<file path="src/rtl/bus_bit_share_arbiter.sv">
// Per-bit two-sink arbiter: each bit of source_bus is routed to sink A or B
// under round-robin tie-break with bounded hold time on contended bits.
module bus_bit_share_arbiter #(
    parameter int unsigned WIDTH    = 2,
    parameter int unsigned HOLD_MAX = 15,
    parameter int unsigned CNT_W    = 4
) (
    input  logic             clk,
    input  logic             rst_n,
    input  logic [WIDTH-1:0] source_bus,
    input  logic [WIDTH-1:0] req_a,
    input  logic [WIDTH-1:0] req_b,
    output logic [WIDTH-1:0] grant_a,
    output logic [WIDTH-1:0] grant_b,
    output logic [WIDTH-1:0] sink_bus_a,
    output logic [WIDTH-1:0] sink_bus_b,
    output logic [7:0]       conflict_cnt
);

    typedef enum logic [1:0] {
        IDLE  = 2'd0,
        OWN_A = 2'd1,
        OWN_B = 2'd2
    } state_t;

    localparam logic [CNT_W-1:0] HOLD_LIM = CNT_W'(HOLD_MAX);
    localparam bit               PREEMPT  = (HOLD_MAX != 0);

    state_t           state_q [WIDTH];
    state_t           state_d [WIDTH];
    logic [CNT_W-1:0] hold_q  [WIDTH];
    logic [CNT_W-1:0] hold_d  [WIDTH];
    logic [WIDTH-1:0] prio_q;
    logic [WIDTH-1:0] prio_d;
    logic [WIDTH-1:0] contend;

    // prio bit 0 means A wins the next tie, 1 means B wins.
    always_comb begin
        prio_d  = prio_q;
        contend = '0;
        for (int unsigned i = 0; i < WIDTH; i++) begin
            state_d[i] = state_q[i];
            hold_d[i]  = hold_q[i];
            unique case (state_q[i])
                IDLE: begin
                    if (req_a[i] && req_b[i]) begin
                        contend[i] = 1'b1;
                        state_d[i] = prio_q[i] ? OWN_B : OWN_A;
                        prio_d[i]  = ~prio_q[i];
                    end else if (req_a[i]) begin
                        state_d[i] = OWN_A;
                    end else if (req_b[i]) begin
                        state_d[i] = OWN_B;
                    end
                end
                OWN_A: begin
                    if (!req_a[i]) begin
                        state_d[i] = req_b[i] ? OWN_B : IDLE;
                    end else if (req_b[i] && PREEMPT && hold_q[i] == HOLD_LIM) begin
                        contend[i] = 1'b1;
                        state_d[i] = OWN_B;
                        prio_d[i]  = 1'b0;
                    end
                end
                OWN_B: begin
                    if (!req_b[i]) begin
                        state_d[i] = req_a[i] ? OWN_A : IDLE;
                    end else if (req_a[i] && PREEMPT && hold_q[i] == HOLD_LIM) begin
                        contend[i] = 1'b1;
                        state_d[i] = OWN_A;
                        prio_d[i]  = 1'b1;
                    end
                end
                default: state_d[i] = IDLE;
            endcase

            // Any owner change (including a same-edge handover) restarts the hold count.
            if (state_d[i] == IDLE) begin
                hold_d[i] = '0;
            end else if (state_d[i] != state_q[i]) begin
                hold_d[i] = CNT_W'(1);
            end else if (hold_q[i] < HOLD_LIM) begin
                hold_d[i] = hold_q[i] + CNT_W'(1);
            end
        end
    end

    always_ff @(posedge clk) begin
        if (!rst_n) begin
            for (int unsigned i = 0; i < WIDTH; i++) begin
                state_q[i] <= IDLE;
                hold_q[i]  <= '0;
            end
            prio_q       <= '0;
            grant_a      <= '0;
            grant_b      <= '0;
            sink_bus_a   <= '0;
            sink_bus_b   <= '0;
            conflict_cnt <= '0;
        end else begin
            for (int unsigned i = 0; i < WIDTH; i++) begin
                state_q[i]    <= state_d[i];
                hold_q[i]     <= hold_d[i];
                grant_a[i]    <= (state_d[i] == OWN_A);
                grant_b[i]    <= (state_d[i] == OWN_B);
                sink_bus_a[i] <= (state_d[i] == OWN_A) ? source_bus[i] : 1'b0;
                sink_bus_b[i] <= (state_d[i] == OWN_B) ? source_bus[i] : 1'b0;
            end
            prio_q <= prio_d;
            if (|contend && conflict_cnt != 8'hFF) begin
                conflict_cnt <= conflict_cnt + 8'd1;
            end
        end
    end

endmodule

</file>
<file path="config.mk">
export PLATFORM = asap7
export DESIGN_NAME = bus_bit_share_arbiter
export DESIGN_NICKNAME = d
export VERILOG_FILES = /design/src/rtl/bus_bit_share_arbiter.sv
export SDC_FILE = /design/constraint.sdc
export NUM_CORES = 1
export LEC_CHECK = 0
export BUFFER_PORTS_ARGS = -buffer_cell BUFx2_ASAP7_75t_R
export CORE_ASPECT_RATIO = 0.5
export CORE_UTILIZATION = 55
export CORNER = WC
export CTS_BUF_LIST = BUFx8_ASAP7_75t_R
export DETAILED_ROUTE_END_ITERATION = 10
export PLACE_DENSITY = 0.78
export SLEW_MARGIN = 0
export SYNTH_ARGS = -nofsm -noshare
export SYNTH_HDL_FRONTEND = slang
export SYNTH_SLANG_ARGS = --single-unit
</file>
<file path="constraint.sdc">
# times in ps, capacitances in fF
create_clock -name clk -period 1010 [get_ports clk]
set_clock_uncertainty 15 [all_clocks]
set_input_delay 202 -clock clk [delete_from_list [all_inputs] [get_ports clk]]
set_output_delay 202 -clock clk [all_outputs]
set_load 1 [all_outputs]
</file>
After elaboration in Yosys (flattened, before gate mapping)
Memories as Yosys holds them, arrays and structs flattened.
Cells that the tools add are included.
{"block": "word_totals", "ff_bits": 18, "ram_bits": 12, "inputBits": 8, "word_cells": 123, "n_memories": 2}
{"block": "op_classes", "n_addsub": 3, "n_lt_le_gt_ge": 2, "n_eq_ne": 23, "muxes": 58, "n_bitwise": 6, "reduce_logical": 20}
{"memory": "hold_q", "depth": 2, "word_bits": 4, "read_ports": 2, "rd_ports_with_merged_regs": 0, "wr": 2, "line_no": "31", "source": "logic [CNT_W-1:0] hold_q [WIDTH];"}
{"memory": "state_q", "depth": 2, "word_bits": 2, "read_ports": 2, "rd_ports_with_merged_regs": 0, "wr": 2, "line_no": "29", "source": "state_t state_q [WIDTH];"}
{"operator": "$mux W2", "n": 20}
{"operator": "$mux W4", "n": 8}
{"operator": "$mux W1", "n": 24}
{"operator": "$ne A2 B2 Y1 const B", "n": 10}
{"operator": "$pmux W1 S3", "n": 4}
{"operator": "$pmux W2 S3", "n": 2}
{"operator": "$reduce_and A6 Y1", "n": 2}
{"operator": "$add A4 B1 Y4 const B", "n": 2}
{"operator": "$add A8 B1 Y8 const B", "n": 1}
{"operator": "$eq A2 B1 Y1 const B", "n": 4}
{"operator": "$eq A2 B2 Y1 const B", "n": 4}
{"operator": "$eq A4 B4 Y1 const B", "n": 2}
{"operator": "$logic_not A2 Y1", "n": 4}
{"operator": "$lt A4 B4 Y1 const B", "n": 2}
{"operator": "$ne A8 B8 Y1 const B", "n": 1}
{"operator": "$reduce_and A2 Y1", "n": 4}
{"operator": "$logic_and A1 B1 Y1", "n": 7}
{"operator": "$reduce_bool A3 Y1", "n": 2}
{"operator": "$ne A2 B2 Y1", "n": 2}
{"operator": "$or A1 B1 Y1", "n": 4}
{"operator": "$not A1 Y1", "n": 2}
{"operator": "$reduce_or A2 Y1", "n": 1}

Longest topological paths before layout
Gate-level depths: netlist of the first run.
{"block": "depth", "ltp_word": 9, "ltp_mapped": 7}

Worst setup path after synthesis of the first run
Ideal clock, no wire load.
{"block": "synth_path", "kind": "input to register", "startpoint": "in req_a[0]", "endpoint": "mem hold_q[0][1]", "setup_ps": 7.9, "t_arrival_ps": 510.5, "required_time_ps": 987.1, "setup_slack_ps": 476.5, "stages": 7, "path_cell_list": "BUFx3 AND2x2 OA211x2 OR4x1 AO21x1 OA211x2 BUFx6f"}
{"element": "start: declaration", "line_no": "11", "source": "input logic [WIDTH-1:0] req_a,"}
{"element": "end: declaration", "line_no": "31"}

Worst setup path in the final report of the first run
{"block": "layout_path", "startpoint": "reg grant_b[1]", "endpoint": "out grant_b[1]"}
{"element": "start: declaration", "line_no": "14", "source": "output logic [WIDTH-1:0] grant_b,"}
{"element": "start signal: indexed assignment", "line_no": "105", "source": "grant_b[i] <= (state_d[i] == OWN_B);"}
No word-level cell between the ends.

==> results of run 1 <==
==> final timing paths <==
path	startpoint	endpoint	slack, ps	depth (start not counted)
max	grant_b[1]$_SDFF_PN0_	grant_b[1]	517	2
min	conflict_cnt[7]$_SDFFE_PN0P_	conflict_cnt[7]$_SDFFE_PN0P_	70	1
max reg2reg	hold_q[0][0]$_SDFFE_PP0P_	hold_q[0][2]$_SDFFE_PP0N_	553	5
min reg2reg	conflict_cnt[7]$_SDFFE_PN0P_	conflict_cnt[7]$_SDFFE_PN0P_	70	1
==> power by group <==
| part | switching (W) | internal, W |
|---|---|---|
| clock network | 0.00000718 | 0.0000105 |
| logic | 0.00000440 | 0.00000443 |
| registers | 0.00000138 | 0.0000254 |
| total | 0.0000130 | 0.0000404 |
==> cells in the final DEF (no fill, tap or decap), drive strengths merged, types with 5 or more instances in the layout <==
cell | netlist | routed
OR2 | 5 | 5
OR4 | 12 | 12
OA211 | 12 | 12
BUF | 11 | 27
AO21 | 7 | 7
INV | 30 | 30
DFFHQN | 26 | 26
AND3 | 14 | 14
NOR2 | 6 | 6
OA21 | 10 | 10
AND2 | 7 | 7
OAI21 | 6 | 6
==> routing by layer <==
layer	track usage	wire [um]
M5	0.02301	15
M4	0.02651	29
M3	0.1227	168
M7	0	0
M6	0	0
M2	0.1349	139
==> kinds of logic after synthesis <==
group / Yosys count / synth area share
DFF: 26 / 0.3530
buffers and inverters: 41 / 0.1127
AOI/OAI and AO/OA: 49 / 0.2763
and+or+nand+nor: 56 / 0.2458
adders and majority gates: 2 / 0.01222
==> metrics by stage <==
stage | util | cells
2_1_floorplan | - | 174
3_3_place_gp | 0.6051 | 218
5_1_grt | 0.6235 | 222
6_report | 0.6235 | 222
3_5_place_dp | 0.6051 | 218
4_1_cts | 0.6235 | 222
==> layout make-up <==
type | count | area share
Multi-Input combinational cell | 107 | 0.4840
Sequential cell | 26 | 0.3198
Timing Repair Buffer | 23 | 0.07073
Inverter | 30 | 0.05658
Tap cell | 32 | 0.03936
Clock buffer | 4 | 0.02952
==> critical path, stage by stage, from the launching register on <==
cell	delay (ps)
DFFHQNx1	104
INVx1	60
BUFx2	47
==> sequential cells by signal, indices dropped and copies added, names as in the netlist <==
| register | count |
|---|---|
| sink_bus_b | 2 |
| sink_bus_a | 2 |
| hold_q | 8 |
| grant_a | 1 |
| conflict_cnt | 8 |
| state_q | 2 |
| prio_q | 2 |
| grant_b | 1 |
==> qor.yml, run 1 <==
fin_tns_setup_ps: 0
htree_levels: 1
start_util: 0.5648
die-height_um: 6.419
slew-limit-headroom: 0.6911
num-nets-final: 199
synth_top_area_frac: 0.3530
power.total_w: 0.00005361
synth_area_um2: 21.48
antenna_left: 0
crit_path_end_kind: "output pin"
fillers: 205
syn_nets: 182
insertion_delay_ps: 65
hold_violations: 0
cts.sinks: 26
ys_ff_latch: 26
fp.dieW_um: 10.84
area_delta_synth_final_pct: 10.39
grt_pass1_vias: 1451
cts.clk_slew.worst_paths_ps: 26
avgViaCountPerCell: 7.104
grt_pass1_wl_um: 595
critical_path_class: "flip-flop to output pin"
dpl_worst_slack_ps: 483.7
synth.distinct_cells: 31
io_pins: 24
num_vias: 1577
stdcell_area_um2: 23.71
ir_worst_vdd_mv: 0.8714
crit_arrival_ps: 276
fp.coreArea_um2: 38.02
cts_buffers: 3
clockBufferDepth: 2
cts_tree: "done"
grtUsageTotal: 0.06282
die-area_um2: 69.56
synth_area_leader_cell: "DFFHQNx1"
multi_input_area_um2: 11.47
whs_ps: 69.84
drt_wl_total_um: 353
drive_gt1_frac: 0.3737
route.detailed.drc: 0
drtIter0Drc: 23
hpwl_um: 267.5
cts_setup_buffers: 0
async_flop_share: 0
required_ps: 793
synth_area_per_cell_um2: 0.1234
hold_buffers: 0
tightestPinTransition_ps: 98.84
rows: 16
synth_area_leaders: "DFFHQNx1 35%, OA211x2 6.5%, AND3x1 5.7%, INVx1 5.7%, OA21x2 4.8%"
leakagePower_nw: 285.3
status: "finished, final reports clean"
ys_warn_count: 1
avgRoutedWirePerCell_um: 1.590
synth-main-ff-cell: "DFFHQNx1"
grt_max_degree: 18
fin_crit_ps: 493.3
cts_resized: 0
cts_root_buffer: "BUFx8"
period_share: 0.4885
drv_slew: 0
worst_slack_ps: 516.7
seqCellArea_um2: 7.582
hp-class: "flip-flop to flip-flop"
critPathMaxFanout: 6
crit_path_start_kind: "flip-flop"
maxCapViolations: 0
netlist_top_cells_count: "28 x INVx1, 26 x DFFHQNx1, 14 x AND3x1"
finalSetupViolCount: 0
antenna_cells: 0
portBuffers: 23
fmax_mhz: 2027
power_density_mw_per_mm2: 2262
yosysSeqAreaShare: 0.3530
netlist_instances: 174
overflow: 0
yosysMostFrequentCell: "INVx1"
grt_setup_unrepaired: "false"
first_pass_iters: 2
gp_congestion: 0.5411
placed_cell_area_um2: 23.01
Note: power is estimated with default switching activity, not from simulation.
==> inputs of run 2 (changes only) <==
Settings changed: ABC_AREA from default to 1, PLACE_DENSITY 0.78 to 0.77.
Clock period 1010 ps to 510 ps, I/O delays scaled along.
==> qor.yml, run 2 <==
status: "finished, final reports clean"
fin_tns_setup_ps: 0  # unchanged
cts_root_buffer: "BUFx8"
cts_setup_buffers: 0  # unchanged
cp.depth: 9  # +7
hold_violations: 0  # unchanged
leakagePower_nw: 345.4  # +21%
start_util: 0.5934  # +0.02864
grt_pass1_wl_um: 666  # +12%
rows: 17  # +1
cp_top_family: "simple AND/OR/NAND/NOR gates"
endpoint: "conflict_cnt[3]$_SDFFE_PN0P_"
drv_slew: 0  # unchanged
power.total_w: 0.0001256  # +130%
ir_worst_vdd_mv: 2.369  # +170%
num_vias: 1704  # +8.1%
grtUsageTotal: 0.06063  # -0.002190
rrSetupSlack_ps: 61  # -493 ps
path_buf_inv: 1  # -1
cts_resized: 0  # unchanged
cts_buffers: 3  # unchanged
cpPeakStageDelay_ps: 107  # +3 ps
route.detailed.drc: 0  # unchanged
hold_buffers: 0  # unchanged
final_cell_mix: "28 x INVx1, 26 x DFFHQNx1, 23 x BUFx2"
critical_path_class: "flip-flop to flip-flop"
die-area_um2: 81.93  # +18%
drive_gt1_frac: 0.3064  # -0.06730
power_density_mw_per_mm2: 4306  # +90%
synth_area_um2: 26.62  # +24%
cts.sinks: 26  # unchanged
netlist_instances: 214  # +23%
required_ps: 539  # -254 ps
reg_top3: "conflict_cnt x8, hold_q x8"
worstReg2RegStart: "conflict_cnt[0]$_SDFFE_PN0P_"
finalSetupViolCount: 0  # unchanged
synth-main-ff-cell: "DFFHQNx1"
clockBufferDepth: 2  # unchanged
drt_wl_total_um: 386  # +9.3%
gp_congestion: 0.5127  # -5.2%
cts_tree: "done"
hp-class: "primary input to flip-flop"
overflow: 0  # unchanged
cp_common_cell: "NOR2x1"
maxCapViolations: 0  # unchanged
synth_top_area_frac: 0.2848  # -0.06825
fillers: 250  # +22%
avgViaCountPerCell: 6.335  # -11%
drtIter0Drc: 30  # +30%
cts.clk_slew.worst_paths_ps: 26  # about the same
insertion_delay_ps: 65  # about the same
die-height_um: 6.920  # +7.8%
critPathMaxFanout: 14  # +8
yosysMostFrequentCell: "INVx1"
io_pins: 24  # unchanged
synth_area_leader_cell: "DFFHQNx1"
fin_crit_ps: 449.5
final_common_cell: "INVx1"
area_delta_synth_final_pct: 9.584
yosysSeqAreaShare: 0.2848  # -0.06825
worst_r2r_endpoint: "conflict_cnt[3]$_SDFFE_PN0P_"
ys_warn_count: 1  # unchanged
slew-limit-headroom: 0.5329  # -0.1582
htree_levels: 1  # unchanged
grt_setup_unrepaired: "false"
grt_max_degree: 15  # -3
crit_path_start_kind: "flip-flop"
fp.coreArea_um2: 44.86  # +18%
syn_nets: 222  # +22%
ff2ff_path_depth: 9  # +4
crit_arrival_ps: 478  # +202 ps
synth_area_per_cell_um2: 0.1244  # +0.80%
synth.distinct_cells: 27  # -13%
portBuffers: 23  # unchanged
critPathLaunch: "conflict_cnt[0]$_SDFFE_PN0P_"
antenna_cells: 0  # unchanged
fp.dieW_um: 11.84  # +9.2%
synth_area_leaders: "DFFHQNx1 28%, NAND3x1 7.8%, AOI21x1 7.4%, OAI21x1 5.7%, NAND2x1 5.6%"
period_share: 0.8813
avgRoutedWirePerCell_um: 1.435  # -9.8%
hpwl_um: 312.2  # +17%
tightestPinTransition_ps: 149.5  # +50.63 ps
grt_pass1_vias: 1647  # +14%
worst_path_max_delay_cell: "DFFHQNx1"
num-nets-final: 244  # +23%
first_pass_iters: 2  # unchanged
path_cells: "NOR2x1 > NAND2x1 > NOR2x1 > NAND2x1 > NOR2x1 > NAND3x1 > BUFx3 > NAND3x1 > AOI21x1"
fmax_mhz: 2225
antenna_left: 0  # unchanged
netlist_top_cells_count: "28 x INVx1, 26 x DFFHQNx1, 17 x AOI21x1, 17 x NAND2x1, 17 x NOR2x1"
ys_ff_latch: 26  # unchanged
async_flop_share: 0  # unchanged
crit_path_end_kind: "flip-flop"
## run 2: worst min-delay path by stage
stage / startpoint / end / slack [ps] / depth (start not counted)
after detailed placement: conflict_cnt[4]$_SDFFE_PN0P_ / conflict_cnt[4]$_SDFFE_PN0P_ / 83 / 2
after global placement: conflict_cnt[4]$_SDFFE_PN0P_ / conflict_cnt[4]$_SDFFE_PN0P_ / 81 / 2
after floorplan: conflict_cnt[4]$_SDFFE_PN0P_ / conflict_cnt[4]$_SDFFE_PN0P_ / 79 / 2
after global routing: source_bus[0] / sink_bus_b[0]$_SDFF_PN0_ / 48 / 2
after CTS: source_bus[0] / sink_bus_b[0]$_SDFF_PN0_ / 49 / 2
final: source_bus[0] / sink_bus_b[0]$_SDFF_PN0_ / 49 / 2
## run 2: per-layer routing
metal,vias to the layer above,wire (um),track usage
M7,-,0,0
M6,0,0,0
M5,0,12,0.01496
M4,19,23,0.02195
M3,64,186,0.1214
M2,894,164,0.1364
M1,727,-,-
## run 2: where the power goes
group	switching, W	total, W	internal [W]	leakage [nW]
Sequential	0.00000388	0.0000557	0.0000518	68.3
Clock	0.0000142	0.0000351	0.0000208	13.2
Combinational	0.0000203	0.0000348	0.0000143	264
## run 2: final cells by class
type / instances / area [um2] / area share
multi-input cells: 144 / 16.21 / 0.5557
inverters: 36 / 1.837 / 0.06297
repair buffers: 25 / 1.852 / 0.06347
well taps: 34 / 0.9914 / 0.03398
clock buffers: 4 / 0.6998 / 0.02399
flip-flops and latches: 26 / 7.582 / 0.2599
## run 2: cells by family after synthesis
logic type | synth area share
compound gates | 0.2136
xor+xnor | 0.04217
fa+ha+maj | 0.004929
buf+inv | 0.1062
flops | 0.2848
simple gates | 0.3483
## run 2: per-stage QoR
step | hold WS [ps] | cell area [um2] | std cells | worst slack (ps) | utilization
6_report | 48.92 | 29.17 | 269 | 60.51 | 0.6503
5_1_grt | 48.10 | 29.17 | 269 | 38.60 | 0.6503
4_1_cts | 48.72 | 29.17 | 269 | 57.75 | 0.6503
3_5_place_dp | 83.39 | 28.47 | 265 | 57.21 | 0.6347
3_3_place_gp | 81.38 | 28.47 | 265 | 66.02 | 0.6347
2_1_floorplan | 79.49 | 26.62 | 214 | 83.17 | -
==> inputs of run 3 (changes only) <==
Settings changed: CORE_MARGIN from default to 1.2, CORE_UTILIZATION 55 to 25, PLACE_DENSITY 0.77 to default.
==> qor.yml, run 3 (synthesized netlist as in run 2, its figures left out) <==
crit_path_start_kind: "flip-flop"
required_ps: 554  # +15 ps
antenna_left: 0  # unchanged
die-height_um: 9.697  # +40%
holdCritStartpoint: "source_bus[0]"
fin_tns_setup_ps: 0  # unchanged
fmax_mhz: 2233  # +0.36%
cts_setup_buffers: 0  # unchanged
drt_wl_total_um: 419  # +8.5%
hold_violations: 0  # unchanged
area_delta_synth_final_pct: 11.61
fillers: 477  # +91%
cts_tree: "done"
maxCapViolations: 0  # unchanged
cts.clk_slew.worst_paths_ps: 25  # about the same
grt_pass1_vias: 1708  # +3.7%
leakagePower_nw: 344.6  # -0.25%
drv_slew: 0  # unchanged
hp-class: "primary input to flip-flop"
grt_setup_unrepaired: "false"
die-area_um2: 164.8  # +100%
multi_input_area_um2: 16.21  # unchanged
num_vias: 1737  # +1.9%
reg_top3: "conflict_cnt x8, hold_q x8"
clockBufferDepth: 2  # unchanged
placed_cells: 286  # +7.9%
cpPeakStageDelay_ps: 140  # +33 ps
route.detailed.drc: 0  # unchanged
cp_top_family: "simple AND/OR/NAND/NOR gates"
path_buf_inv: 2  # +1
seqCellArea_um2: 7.582  # unchanged
cts_resized: 0  # unchanged
insertion_delay_ps: 65  # about the same
drive_gt1_frac: 0.3122  # +0.005853
worstReg2RegStart: "grant_a[1]$_SDFF_PN0_"
status: "finished, final reports clean"
p_switching_w: 0.00003795  # -1.0%
rows: 26  # +9
grtUsageTotal: 0.03245  # -0.02818
p_sw_frac: 0.3151  # +0.009869
cts_buffers: 3  # unchanged
tightestPinTransition_ps: 149.7  # +0.1886 ps
grt_max_degree: 14  # -1
grt_pass1_wl_um: 721  # +8.3%
start_util: 0.2611  # -0.3323
drtIter0Drc: 18  # -40%
fp.coreArea_um2: 102.0  # +130%
avgRoutedWirePerCell_um: 1.450  # +1.0%
stdcell_area_um2: 29.71  # +1.8%
avgViaCountPerCell: 6.010  # -5.1%
hold_buffers: 0  # unchanged
crit_arrival_ps: 492  # +14 ps
overflow: 0  # unchanged
cts_root_buffer: "BUFx8"
final_cell_mix: "28 x INVx1, 28 x BUFx2, 26 x DFFHQNx1"
cts.sinks: 26  # unchanged
stdcell_count: 289  # +7.4%
seqPwrFrac: 0.460  # +0.016
io_pins: 24  # unchanged
critPathLaunch: "grant_a[1]$_SDFF_PN0_"
htree_levels: 1  # unchanged
pwr-share-comb: 0.296  # +0.019
antenna_cells: 0  # unchanged
p_int_w: 0.00008213  # -5.5%
crit_path_end_kind: "flip-flop"
first_pass_iters: 3  # +1
fin_crit_ps: 447.9  # -1.601 ps
hpwl_um: 348.6  # +12%
critical_path_class: "flip-flop to flip-flop"
portBuffers: 23  # unchanged
ir_worst_vdd_mv: 1.364  # -42%
num-nets-final: 247  # +1.2%
cp_common_cell: "NOR2x2"
slew-limit-headroom: 0.5323  # -0.0005890
fp.dieW_um: 16.99  # +44%
period_share: 0.8782  # -0.003140
worst_path_max_delay_cell: "DFFHQNx1"
power_density_mw_per_mm2: 4053  # -5.9%
path_cells: "INVx8 > NAND2x2 > NOR2x1 > INVx2 > OAI21x1 > NOR2x2 > NOR2x2 > AOI21x1 > NOR3x1"
critPathMaxFanout: 5  # -9
clkPwrFrac: 0.244  # -0.035
finalSetupViolCount: 0  # unchanged
rrSetupSlack_ps: 62  # +2 ps
gp_congestion: 0.5395  # +5.2%
placed_cell_area_um2: 29.19  # +2.5%
## run 3: power by group through the flow
stage	Clock, W	Sequential, W	Combinational [W]
CTS	0.0000302	0.0000555	0.0000359
global placement	0	0.0000571	0.0000355
floorplan	0	0.0000562	0.0000325
global route	0.0000313	0.0000556	0.0000376
finish	0.0000294	0.0000554	0.0000356
detailed placement	0	0.0000571	0.0000358
## run 3: through the flow
stage                     utilization  hold slack, ps  worst slack, ps    power, W
after CTS                      0.2914           48.06            59.75   0.0001215
after detailed placement       0.2862           82.50            54.87  0.00009291
after global placement         0.2862           81.42            65.75  0.00009259
after floorplan                     -           79.49            83.17  0.00008871
final                          0.2914           49.36            62.12   0.0001204
after global routing           0.2914           48.02            39.50   0.0001245
## run 3: per-layer routing
metal / track usage / routed length [um] / vias to the layer above
M2: 0.06565 / 161 / 938
M7: 0 / 0 / -
M6: 0 / 0 / 0
M1: - / - / 732
M5: 0.01212 / 19 / 0
M3: 0.06970 / 224 / 43
M4: 0.008606 / 13 / 24
## run 3: layout make-up
class,count,area share
multi-input cells,144,0.5456
flip-flops and latches,26,0.2552
repair buffers,28,0.06869
inverters,36,0.06183
well taps,52,0.05103
clock buffers,3,0.01766
## run 3: final timing paths
path / to / depth (start not counted)
worst max-delay path: hold_q[0][7]$_SDFFE_PP0N_ / 9
worst min-delay path: sink_bus_a[0]$_SDFF_PN0_ / 2
worst max register to register: hold_q[0][7]$_SDFFE_PP0N_ / 9
worst min register to register: conflict_cnt[6]$_SDFFE_PN0P_ / 2
